===== config.mk =====
export PLATFORM = ihp-sg13g2
export DESIGN_NAME = draw_shield_flat
export DESIGN_NICKNAME = d
export VERILOG_FILES = /design/src/rtl/draw_shield_if.sv /design/src/rtl/draw_shield.sv /design/src/flat_wrapper.sv
export SDC_FILE = /design/constraint.sdc
export NUM_CORES = 1
export LEC_CHECK = 0
export BUFFER_PORTS_ARGS = -buffer_cell sg13g2_buf_2
export CAP_MARGIN = 10
export CORE_UTILIZATION = 35
export CTS_CLUSTER_SIZE = 5
export DETAILED_ROUTE_END_ITERATION = 16
export HOLD_SLACK_MARGIN = 0.08
export PLACE_DENSITY = 0.67
export SLEW_MARGIN = 0
export SYNTH_ARGS = -nofsm -noshare
export SYNTH_HDL_FRONTEND = slang
export SYNTH_SLANG_ARGS = --single-unit

===== constraint.sdc =====
create_clock -name clk -period 1.2 [get_ports clk]
set_input_delay 0.06 -clock clk [delete_from_list [all_inputs] [get_ports clk]]
set_output_delay 0.06 -clock clk [all_outputs]
set_load 0.005 [all_outputs]

===== src/rtl/draw_shield_if.sv =====
// VGA timing bundle: beam position, sync and blanking strobes, and the pixel colour.
interface vga_if;
    logic [10:0] vcount;
    logic        vsync;
    logic        vblnk;
    logic [10:0] hcount;
    logic        hsync;
    logic        hblnk;
    logic [11:0] rgb;

    modport in (
        input vcount, vsync, vblnk, hcount, hsync, hblnk, rgb
    );

    modport out (
        output vcount, vsync, vblnk, hcount, hsync, hblnk, rgb
    );
endinterface


===== src/rtl/draw_shield.sv =====
// Overlays a 64x64 shield sprite from an external synchronous ROM onto a VGA stream.
// The sprite hides on pickup until start_game drops; the pipeline latency is 2 clocks.
module draw_shield #(
    parameter int unsigned XPOS = 800,
    parameter int unsigned YPOS = 16
) (
    input  logic        clk,
    input  logic        rst,
    input  logic        start_game,
    input  logic        en,
    input  logic        was_shield_picked_up,
    input  logic [11:0] rgb_pixel,
    output logic [11:0] pixel_addr,
    vga_if.in           in,
    vga_if.out          out
);

    localparam logic [11:0] XLO  = 12'(XPOS);
    localparam logic [11:0] XHI  = 12'(XPOS + 63);
    localparam logic [11:0] YLO  = 12'(YPOS);
    localparam logic [11:0] YHI  = 12'(YPOS + 63);
    localparam logic [5:0]  XOFF = 6'(XPOS);
    localparam logic [5:0]  YOFF = 6'(YPOS);

    logic        in_box;
    logic [5:0]  dx;
    logic [5:0]  dy;

    logic [10:0] vcount_s1;
    logic [10:0] hcount_s1;
    logic        vsync_s1;
    logic        hsync_s1;
    logic        vblnk_s1;
    logic        hblnk_s1;
    logic [11:0] rgb_s1;
    logic        box_s1;
    logic        shown;
    logic        draw;

    // Compares are widened by one bit so a box near the right edge cannot wrap.
    always_comb begin
        in_box = ({1'b0, in.hcount} >= XLO) && ({1'b0, in.hcount} <= XHI) &&
                 ({1'b0, in.vcount} >= YLO) && ({1'b0, in.vcount} <= YHI);
        dx = in.hcount[5:0] - XOFF;
        dy = in.vcount[5:0] - YOFF;
        pixel_addr = in_box ? {dy, dx} : 12'h000;
    end

    always_ff @(posedge clk or negedge rst) begin
        if (!rst) begin
            vcount_s1 <= '0;
            hcount_s1 <= '0;
            vsync_s1  <= 1'b0;
            hsync_s1  <= 1'b0;
            vblnk_s1  <= 1'b0;
            hblnk_s1  <= 1'b0;
            rgb_s1    <= '0;
            box_s1    <= 1'b0;
        end else begin
            vcount_s1 <= in.vcount;
            hcount_s1 <= in.hcount;
            vsync_s1  <= in.vsync;
            hsync_s1  <= in.hsync;
            vblnk_s1  <= in.vblnk;
            hblnk_s1  <= in.hblnk;
            rgb_s1    <= in.rgb;
            box_s1    <= in_box;
        end
    end

    // A stopped game re-arms the sprite and overrides a simultaneous pickup.
    always_ff @(posedge clk or negedge rst) begin
        if (!rst) begin
            shown <= 1'b1;
        end else if (!start_game) begin
            shown <= 1'b1;
        end else if (was_shield_picked_up) begin
            shown <= 1'b0;
        end
    end

    always_comb begin
        draw = box_s1 && !hblnk_s1 && !vblnk_s1 && start_game && en && shown &&
               (rgb_pixel != 12'h000);
    end

    always_ff @(posedge clk or negedge rst) begin
        if (!rst) begin
            out.vcount <= '0;
            out.hcount <= '0;
            out.vsync  <= 1'b0;
            out.hsync  <= 1'b0;
            out.vblnk  <= 1'b0;
            out.hblnk  <= 1'b0;
            out.rgb    <= '0;
        end else begin
            out.vcount <= vcount_s1;
            out.hcount <= hcount_s1;
            out.vsync  <= vsync_s1;
            out.hsync  <= hsync_s1;
            out.vblnk  <= vblnk_s1;
            out.hblnk  <= hblnk_s1;
            out.rgb    <= draw ? rgb_pixel : rgb_s1;
        end
    end

endmodule


===== src/flat_wrapper.sv =====
// flat-port wrapper written by rule: the top's interface ports become plain ports
module draw_shield_flat 
#(
    parameter int unsigned XPOS = 800,
    parameter int unsigned YPOS = 16
)
  (clk, rst, start_game, en, was_shield_picked_up, rgb_pixel, pixel_addr, in_vcount, in_vsync, in_vblnk, in_hcount, in_hsync, in_hblnk, in_rgb, out_vcount, out_vsync, out_vblnk, out_hcount, out_hsync, out_hblnk, out_rgb);
  vga_if in_i ();
  vga_if out_i ();
  input  logic clk;
  input  logic rst;
  input  logic start_game;
  input  logic en;
  input  logic was_shield_picked_up;
  input  logic [11:0] rgb_pixel;
  output logic [11:0] pixel_addr;
  input wire logic [$bits(in_i.vcount)-1:0] in_vcount;
  input wire logic [$bits(in_i.vsync)-1:0] in_vsync;
  input wire logic [$bits(in_i.vblnk)-1:0] in_vblnk;
  input wire logic [$bits(in_i.hcount)-1:0] in_hcount;
  input wire logic [$bits(in_i.hsync)-1:0] in_hsync;
  input wire logic [$bits(in_i.hblnk)-1:0] in_hblnk;
  input wire logic [$bits(in_i.rgb)-1:0] in_rgb;
  output wire logic [$bits(out_i.vcount)-1:0] out_vcount;
  output wire logic [$bits(out_i.vsync)-1:0] out_vsync;
  output wire logic [$bits(out_i.vblnk)-1:0] out_vblnk;
  output wire logic [$bits(out_i.hcount)-1:0] out_hcount;
  output wire logic [$bits(out_i.hsync)-1:0] out_hsync;
  output wire logic [$bits(out_i.hblnk)-1:0] out_hblnk;
  output wire logic [$bits(out_i.rgb)-1:0] out_rgb;
  assign in_i.vcount = in_vcount;
  assign in_i.vsync = in_vsync;
  assign in_i.vblnk = in_vblnk;
  assign in_i.hcount = in_hcount;
  assign in_i.hsync = in_hsync;
  assign in_i.hblnk = in_hblnk;
  assign in_i.rgb = in_rgb;
  assign out_vcount = out_i.vcount;
  assign out_vsync = out_i.vsync;
  assign out_vblnk = out_i.vblnk;
  assign out_hcount = out_i.hcount;
  assign out_hsync = out_i.hsync;
  assign out_hblnk = out_i.hblnk;
  assign out_rgb = out_i.rgb;
  draw_shield #(.XPOS(XPOS), .YPOS(YPOS)) u_core (.clk(clk), .rst(rst), .start_game(start_game), .en(en), .was_shield_picked_up(was_shield_picked_up), .rgb_pixel(rgb_pixel), .pixel_addr(pixel_addr), .in(in_i), .out(out_i));
endmodule

==> reports/metrics.cfg, run 1 <==
[pwr]
max-vdd-ir-drop_mv=8.41
powerDensity_nw_per_um2=806
p_leak_nw=412
power.total_w=0.00551

[min_path]
whs_endpoint=u_core.out.rgb[5]$_DFF_PN0_
hp-class=in2reg
min_from=en
min_path_cells=5

[timing]
finalSetupViolations=0
layout_min_cycle_time_ps=1130
rsz0062_at_grt=false
worstMarginPinSlew_ps=216
fin_crit_sh=0.941
relSlewSlack=0.914
fin_tns_setup_ps=0
skew_ps=4.46
hold_violations=0
max_freq_mhz=885
drv_fanout=1
drv_slew=0

[cells_and_area]
layout_common_cells=105 x buf_2, 78 x dfrbpq_1, 54 x dlygate4sd3_1
diodes=0
final_core_utilization=0.555
fin_nets=383
layout_commonest_cell=buf_2
n_fill_cell=604
final_layout_size_suffix_gt1_frac=0.396
area_growth_pct=54.0

[detailed_routing]
metal2_length_um=5250
wl_um=9290
vias_per_cell=4.98
ant_nets=0
wl_per_cell_um=28.3
vias=1633
drtPass1Iterations=4
drtIter0Drc=73
wl_metal3_um=4000
wl_metal4_um=31
drc=0

[synth]
yosysTopAreaCell=dfrbpq_1
syn_inst=128
synthMuxAreaShare=0.0335
synth_seq_cells=78
synth_comb_area_leader=simple AND/OR/NAND/NOR gates
synth_compound_area_frac=0.0135
synthXorXnorAreaFrac=0.00981
syn-cell-area_um2=4440
synthSimpleGateAreaFrac=0.0682
ys.flop_type=dfrbpq_1
synth_area_leaders=dfrbpq_1 86%, and2_1 2.9%, mux2_1 2.5%
synth_fp_nets=183
syn_avg_cell_area_um2=34.7
synth.top_cell.area_share=0.861
seq_area_frac_synth=0.861
yosysWarnings=1
ys_types=19

[global_route]
metal4_usage=0
globalRouteOverflowTotal=0
grt_use_metal2=0.155
grt_use_total=0.0608
grt_pass1_wl_um=13900
grt_busiest_layer=Metal2
antenna_found_initial=0
grt.metal3_usage=0.0948
grt_max_degree=17
grt_pass1_vias=1829

[critical_path]
cpMostUsedCell=buf_2
critical_path_class=in2out
slowest_delay_ps=360
reg2reg_depth=5
r2r-end=u_core.out.rgb[1]$_DFF_PN0_
critPathLaunchType=input pin
crit_chain=dlygate4sd3_1, buf_2, xor2_1, nor3_2, buf_2, nor2b_1, buf_2
cp_data_arrival_time_ps=1070
crit_fanout=8
cp_slowest_cell=dlygate4sd3_1
r2r_slack_ps=220
crit_required_ps=1140
reg2reg_from=u_core.hblnk_s1$_DFF_PN0_
critPathCaptureType=output port

[clocking]
clockRootBuffer=buf_4
cts_setup_buffers=0
cts_tree=built
clk_pin_slew_ps=30
cts_max_level=4
cts_max_path_buffers=2
cts-buffers-inserted=17
cts_sinks=78
clkLatencyLatePin_ps=330

[floorplan]
die_area_um2=21800
start_util=0.361
n_tap_cell=0
die-height_um=148
die_w_um=148
core_area_um2=12300
rows=29
ioPinCount=105

[placement]
post-dp-hpwl_um=6430
finalWeightedCongestion=0.533
io_buffers=104

[run_status]
status=complete, but fails checks
violations=fanout limit

[job]
drv_cap=0

-- repair_timing --
item                       4_1_cts  5_1_grt
resized for setup                0        1
setup endpoints to repair        0        8
hold buffers                    54        0
hold endpoints to repair        55        0
-- Yosys cell counts, types with 2 or more instances --
cell type	number
dfrbpq_1	78
and2_1	14
mux2_1	6
a21o_1	4
nor4_1	4
inv_1	3
buf_8	2
mux2_2	2
nand2b_1	2
nor2_1	2
nor4_2	2
xnor2_1	2
-- final cells by class --
cell class | count | area, um2 | share of cell area
Clock buffer | 17 | 392 | 0.0573
Clock inverter | 2 | 10.9 | 0.00159
Inverter | 3 | 16.3 | 0.00239
Multi-Input combinational cell | 45 | 555 | 0.0812
Sequential cell | 78 | 3820 | 0.559
Timing Repair Buffer | 183 | 2040 | 0.299
-- worst max path at each step --
| stage | from | to | slack [ps] | cells after the start |
|---|---|---|---|---|
| finish | in_vcount[6] | pixel_addr[10] | 70 | 7 |
| global route | in_vcount[6] | pixel_addr[3] | 10 | 7 |
| CTS | in_vcount[6] | pixel_addr[10] | 30 | 7 |
| detailed placement | in_vcount[8] | pixel_addr[10] | 130 | 7 |
| global placement | in_vcount[8] | pixel_addr[10] | 130 | 7 |
| floorplan | u_core.hblnk_s1$_DFF_PN0_ | u_core.out.rgb[2]$_DFF_PN0_ | 300 | 5 |
-- through the flow --
step / setup slack (ps) / instances / instance area, um2 / hold WS (ps)
floorplan: 299 / 128 / 4440 / 92.2
global placement: 128 / 253 / 5540 / 151
detailed placement: 129 / 255 / 5550 / 152
CTS: 28.1 / 328 / 6830 / 105
global route: 10.6 / 328 / 6840 / 112
finish: 70.7 / 328 / 6840 / 111
-- cells by family after synthesis --
group           after synthesis
flops                        78
xor+xnor                      3
mux                           8
buf+inv                       5
simple gates                 29
compound gates                5
-- worst max-delay path, delay by kind of cell --
| kind | cells | cell delay [ps] |
|---|---|---|
| buffers and inverters | 4 | 660 |
| and+or+nand+nor | 2 | 220 |
| xor gates and xnor gates | 1 | 120 |
-- power breakdown --
part	internal, W	switching [W]
Combinational	0.000196	0.000109
Sequential	0.00355	0.0000188
Clock	0.00101	0.000620
Total	0.00476	0.000748
-- layer usage --
| metal | vias to the layer above | share of wire |
|---|---|---|
| Metal1 | 898 | - |
| Metal2 | 725 | 0.57 |
| Metal3 | 10 | 0.43 |
| Metal4 | 0 | 0.0033 |
| Metal5 | - | 0 |
-- registers in the layout (all words and copies together) (netlist names) --
name	flops
u_core.out.vsync	1
u_core.hsync_s1	1
u_core.out.hsync	1
u_core.out.hblnk	1
u_core.shown	1
u_core.out.vcount	11
u_core.hblnk_s1	1
u_core.box_s1	1
u_core.out.vblnk	1
u_core.out.rgb	12
u_core.vcount_s1	11
u_core.hcount_s1	11
u_core.vsync_s1	1
u_core.out.hcount	11
u_core.vblnk_s1	1
u_core.rgb_s1	12
No activity file was read; power rests on OpenSTA's default activity.
==> inputs of run 2 (changes only) <==
Settings changed: BUFFER_PORTS_ARGS -buffer_cell sg13g2_buf_2 to not set, DONT_BUFFER_PORTS set to 1, PLACE_DENSITY 0.67 to 0.57, TNS_END_PERCENT set to 100.
==> run 2 against run 1 <==
The flow finishes with violations (hold timing, fanout limit). Non-clock buffer count shrank 124. Setup slack improved by 65 ps. Cell count is 38% lower. Sequential share of layout area increased by 11 points. Critical endpoint is now pixel_addr[3]. Die area unchanged. Cell area down 16%.
==> reports/metrics.cfg, run 2 (synthesis results as in run 1) <==
[critical_path]
crit_fanout=8
critPathLaunchType=input pin
crit_required_ps=1140
cp_data_arrival_time_ps=1000
critical_path_class=in2out
critPathCaptureType=output port

[timing]
skew_ps=2.85
layout_setup_ws_ps=136
max_freq_mhz=940
rsz0062_at_grt=false
worstMarginPinSlew_ps=217
timing.hold.ws_ps=-166
layout_min_cycle_time_ps=1060
relSlewSlack=0.914
finalSetupViolations=0
fin_crit_sh=0.887
drv_fanout=1
hold_violations=78
fin_tns_setup_ps=0
drv_slew=0

[placement]
io_buffers=0
preCtsSetupSlack_ps=144
finalWeightedCongestion=0.602
post-dp-hpwl_um=5270

[detailed_routing]
vias_per_cell=5.95
wl_um=8050
drtIter0Drc=52
drtPass1Iterations=3
vias=1213
wl_per_cell_um=39.4
drc=0
ant_nets=0

[floorplan]
start_util=0.361
rows=29
die_w_um=148
die-height_um=148
die_area_um2=21800
n_tap_cell=0
ioPinCount=105
core_area_um2=12300

[global_route]
grt_max_degree=79
antenna_found_initial=0
grt_use_total=0.0529
grt_pass1_wl_um=11900
globalRouteOverflowTotal=0
grt_pass1_vias=1406

[pwr]
powerDensity_nw_per_um2=941
switchingPower_w=0.000708
internal_power_w=0.00467
pwr-share-clk=0.307
sw_frac_of_total=0.132
power_frac_seq=0.667
combPwrFrac=0.026
max-vdd-ir-drop_mv=4.43
p_leak_nw=470

[run_status]
violations=hold timing, fanout limit
status=complete, but fails checks

[cells_and_area]
diodes=0
layout_commonest_cell=dfrbpq_1
final_layout_size_suffix_gt1_frac=0.123
fin_nets=259
regArea_um2=3820
layout_common_cells=78 x dfrbpq_1, 54 x dlygate4sd3_1, 16 x buf_8
multi_input_area_um2=555
area_growth_pct=28.8
n_fill_cell=625
top_regs=u_core.out.rgb x12, u_core.rgb_s1 x12

[job]
drv_cap=0

[clocking]
cts_sinks=78
cts_max_level=4
holdBufCountCts=54
cts_max_path_buffers=2
clk_pin_slew_ps=30
clockRootBuffer=buf_4
clkLatencyLatePin_ps=330
cts_tree=built
cts-buffers-inserted=17

[min_path]
hp-class=in2async

-- run 2: timing repair --
action	CTS	global route
gates resized for setup	0	1
setup endpoints to repair	0	8
setup buffers	0	2
hold endpoints to repair	130	78
-- run 2: layout make-up --
cell class                 count  share of cell area
inverter                       3             0.00286
clock inverter                 2             0.00190
timing repair buffer          59               0.161
clock buffer                  17              0.0685
multi-input combinational     45              0.0971
sequential                    78               0.668
-- run 2: path summary, 6_finish.rpt --
path,from,end,slack [ps],depth (start not counted)
max,in_hcount[8],pixel_addr[3],140,5
min,rst,u_core.hcount_s1[6]$_DFF_PN0_,-170,0
max reg2reg,u_core.hblnk_s1$_DFF_PN0_,u_core.out.rgb[6]$_DFF_PN0_,190,5
min reg2reg,u_core.vcount_s1[3]$_DFF_PN0_,u_core.out.vcount[3]$_DFF_PN0_,190,0
max in group asynchronous,rst,u_core.out.rgb[8]$_DFF_PN0_,1320,0
min in group clk,in_hcount[0],u_core.hcount_s1[0]$_DFF_PN0_,120,1
-- run 2: metrics by stage --
step	hold WS, ps	total power (W)	area [um2]	cells	util
2_1_floorplan	92.2	0.00362	4440	128	-
3_3_place_gp	92.6	0.00364	4420	129	0.359
3_5_place_dp	92.5	0.00364	4420	129	0.359
4_1_cts	-160	0.00542	5700	202	0.463
5_1_grt	-193	0.00556	5720	204	0.464
6_report	-166	0.00538	5720	204	0.464
-- run 2: power by group through the flow --
| stage | registers (W) | logic (W) | clock network (W) |
|---|---|---|---|
| 2_1_floorplan | 0.00360 | 0.0000213 | 0 |
| 3_3_place_gp | 0.00362 | 0.0000234 | 0 |
| 3_5_place_dp | 0.00362 | 0.0000243 | 0 |
| 4_1_cts | 0.00359 | 0.000137 | 0.00169 |
| 5_1_grt | 0.00359 | 0.000149 | 0.00181 |
| 6_report | 0.00359 | 0.000139 | 0.00165 |
-- run 2: worst max-delay path, cell delays in order --
cell	delay, ps
dlygate4sd3_1	360
nand4_1	170
nor3_2	130
buf_2	150
and2_1	120
-- run 2: layer usage --
layer   track usage  wire [um]
Metal2        0.122       3990
Metal3       0.0930       4050
Metal4            0          6
Metal5            0          0
==> inputs of run 3 (changes only) <==
Settings changed: CORE_ASPECT_RATIO set to 0.6, CTS_CLUSTER_DIAMETER set to 120, PLACE_DENSITY 0.57 to 0.53.
==> run 3 against run 2 <==
The run still ends with hold timing, fanout limit unresolved. Sequential share of layout area down 3.6 points. Setup slack better by 48 ps. Count of clock-buffer cells in the layout unchanged. Critical path depth unchanged. First-iteration DRC count down 33%. Largest cell class unchanged. Register-to-register slack better by 30 ps. Wire length down 0.88%. Clock skew up 3.3 ps. Power up 21%. Sequential power about the same. Global-route usage down 0.054 points.
==> reports/metrics.cfg, run 3 (synthesis results as in run 1) <==
[clocking]
clk_pin_slew_ps=30
cts_max_level=4
cts-buffers-inserted=17
post_cts.resized_instances=0
cts_sinks=78
clockRootBuffer=buf_8
clkLatencyLatePin_ps=290
cts_tree=built
cts_max_path_buffers=2
holdBufCountCts=53

[placement]
placedCellCount=129
io_buffers=0
finalWeightedCongestion=0.587
post-dp-hpwl_um=5280

[floorplan]
die_area_um2=22100
core_area_um2=12100
rows=22
start_util=0.368
n_tap_cell=0
die_w_um=180
ioPinCount=105
die-height_um=122

[critical_path]
critPathLaunchType=input pin
critPathCaptureType=output port
crit_fanout=8
reg2reg_from=u_core.hblnk_s1$_DFF_PN0_
critPathLaunch=in_vcount[8]
reg2reg_depth=5
r2r-end=u_core.out.rgb[1]$_DFF_PN0_
critical_path_class=in2out
crit_required_ps=1140
cp_data_arrival_time_ps=960
r2r_slack_ps=220

[global_route]
grt_use_total=0.0524
grt_pass1_wl_um=11700
grt_max_degree=79
grt_pass1_vias=1386
antenna_found_initial=0
globalRouteOverflowTotal=0

[timing]
rsz0062_at_grt=false
drv_fanout=1
fin_crit_sh=0.847
worstMarginPinSlew_ps=244
fin_tns_setup_ps=0
finalSetupViolations=0
timing.hold.ws_ps=-124
skew_ps=6.17
max_freq_mhz=984
layout_min_cycle_time_ps=1020
relSlewSlack=0.903
hold_violations=78
drv_slew=0

[run_status]
status=complete, but fails checks
violations=hold timing, fanout limit

[pwr]
max-vdd-ir-drop_mv=13.9
power.total_w=0.00652
p_leak_nw=443
powerDensity_nw_per_um2=1080

[job]
drv_cap=0

[detailed_routing]
ant_nets=0
vias_per_cell=5.86
drtPass1Iterations=2
vias=1178
wl_per_cell_um=39.7
drtIter0Drc=35
drc=0
wl_um=7980

[cells_and_area]
top_regs=u_core.out.rgb x12, u_core.rgb_s1 x12
final_layout_size_suffix_gt1_frac=0.119
layout_common_cells=78 x dfrbpq_1, 53 x dlygate4sd3_1, 16 x buf_16
stdcell_count=201
multi_input_area_um2=555
area_growth_pct=36.2
fin_nets=256
layout_commonest_cell=dfrbpq_1
regArea_um2=3820
n_fill_cell=590
diodes=0

[min_path]
hp-class=in2async

## run 3: cell types whose count changed in the layout (fill, tap and decap cells not counted), sizes merged
cell	change
dlygate4sd3	-1
buf	-2
## run 3: power breakdown
group	total [W]	switching, W	internal (W)
clock	0.00280	0.000807	0.00199
sequential	0.00359	0.0000303	0.00356
combinational	0.000132	0.0000225	0.000109
total	0.00652	0.000860	0.00566
## run 3: area by class of cell
cell class	instances	share of cell area
inverters	3	0.00270
clock inverters	2	0.00180
multi-input cells	45	0.0918
clock buffers	17	0.124
repair buffers	56	0.148
flip-flops and latches	78	0.632
## run 3: per-stage QoR
stage / setup WS (ps) / hold slack, ps / utilization / instance area, um2
floorplan: 299 / 92.2 / - / 4440
global placement: 140 / 92.5 / 0.367 / 4420
detailed placement: 128 / 92.4 / 0.367 / 4420
CTS: 115 / -109 / 0.502 / 6050
global route: 6.04 / -92.3 / 0.502 / 6050
finish: 184 / -124 / 0.502 / 6050
## run 3: how the worst max path moves through the flow
stage                                        to  slack [ps]
global route                      pixel_addr[7]           6
CTS                               pixel_addr[8]         120
finish                            pixel_addr[9]         180
floorplan           u_core.out.rgb[2]$_DFF_PN0_         300
global placement                  pixel_addr[2]         140
detailed placement                pixel_addr[8]         130
## run 3: per-layer routing
layer / up-vias / routed length, um / GRT usage
Metal1: 634 / - / -
Metal2: 542 / 4380 / 0.135
Metal3: 2 / 3580 / 0.0825
Metal4: 0 / 15 / 0
Metal5: - / 0 / 0
## run 3: timing repair
item / 4_1_cts / 5_1_grt
setup buffers: 0 / 0
setup endpoints to repair: 0 / 6
hold endpoints to repair: 129 / 78
## run 3: worst max-delay path: stages
cell and delay (ps):
nor4_2 120, nand4_1 210, nor3_2 210, buf_1 200
and2_1 150
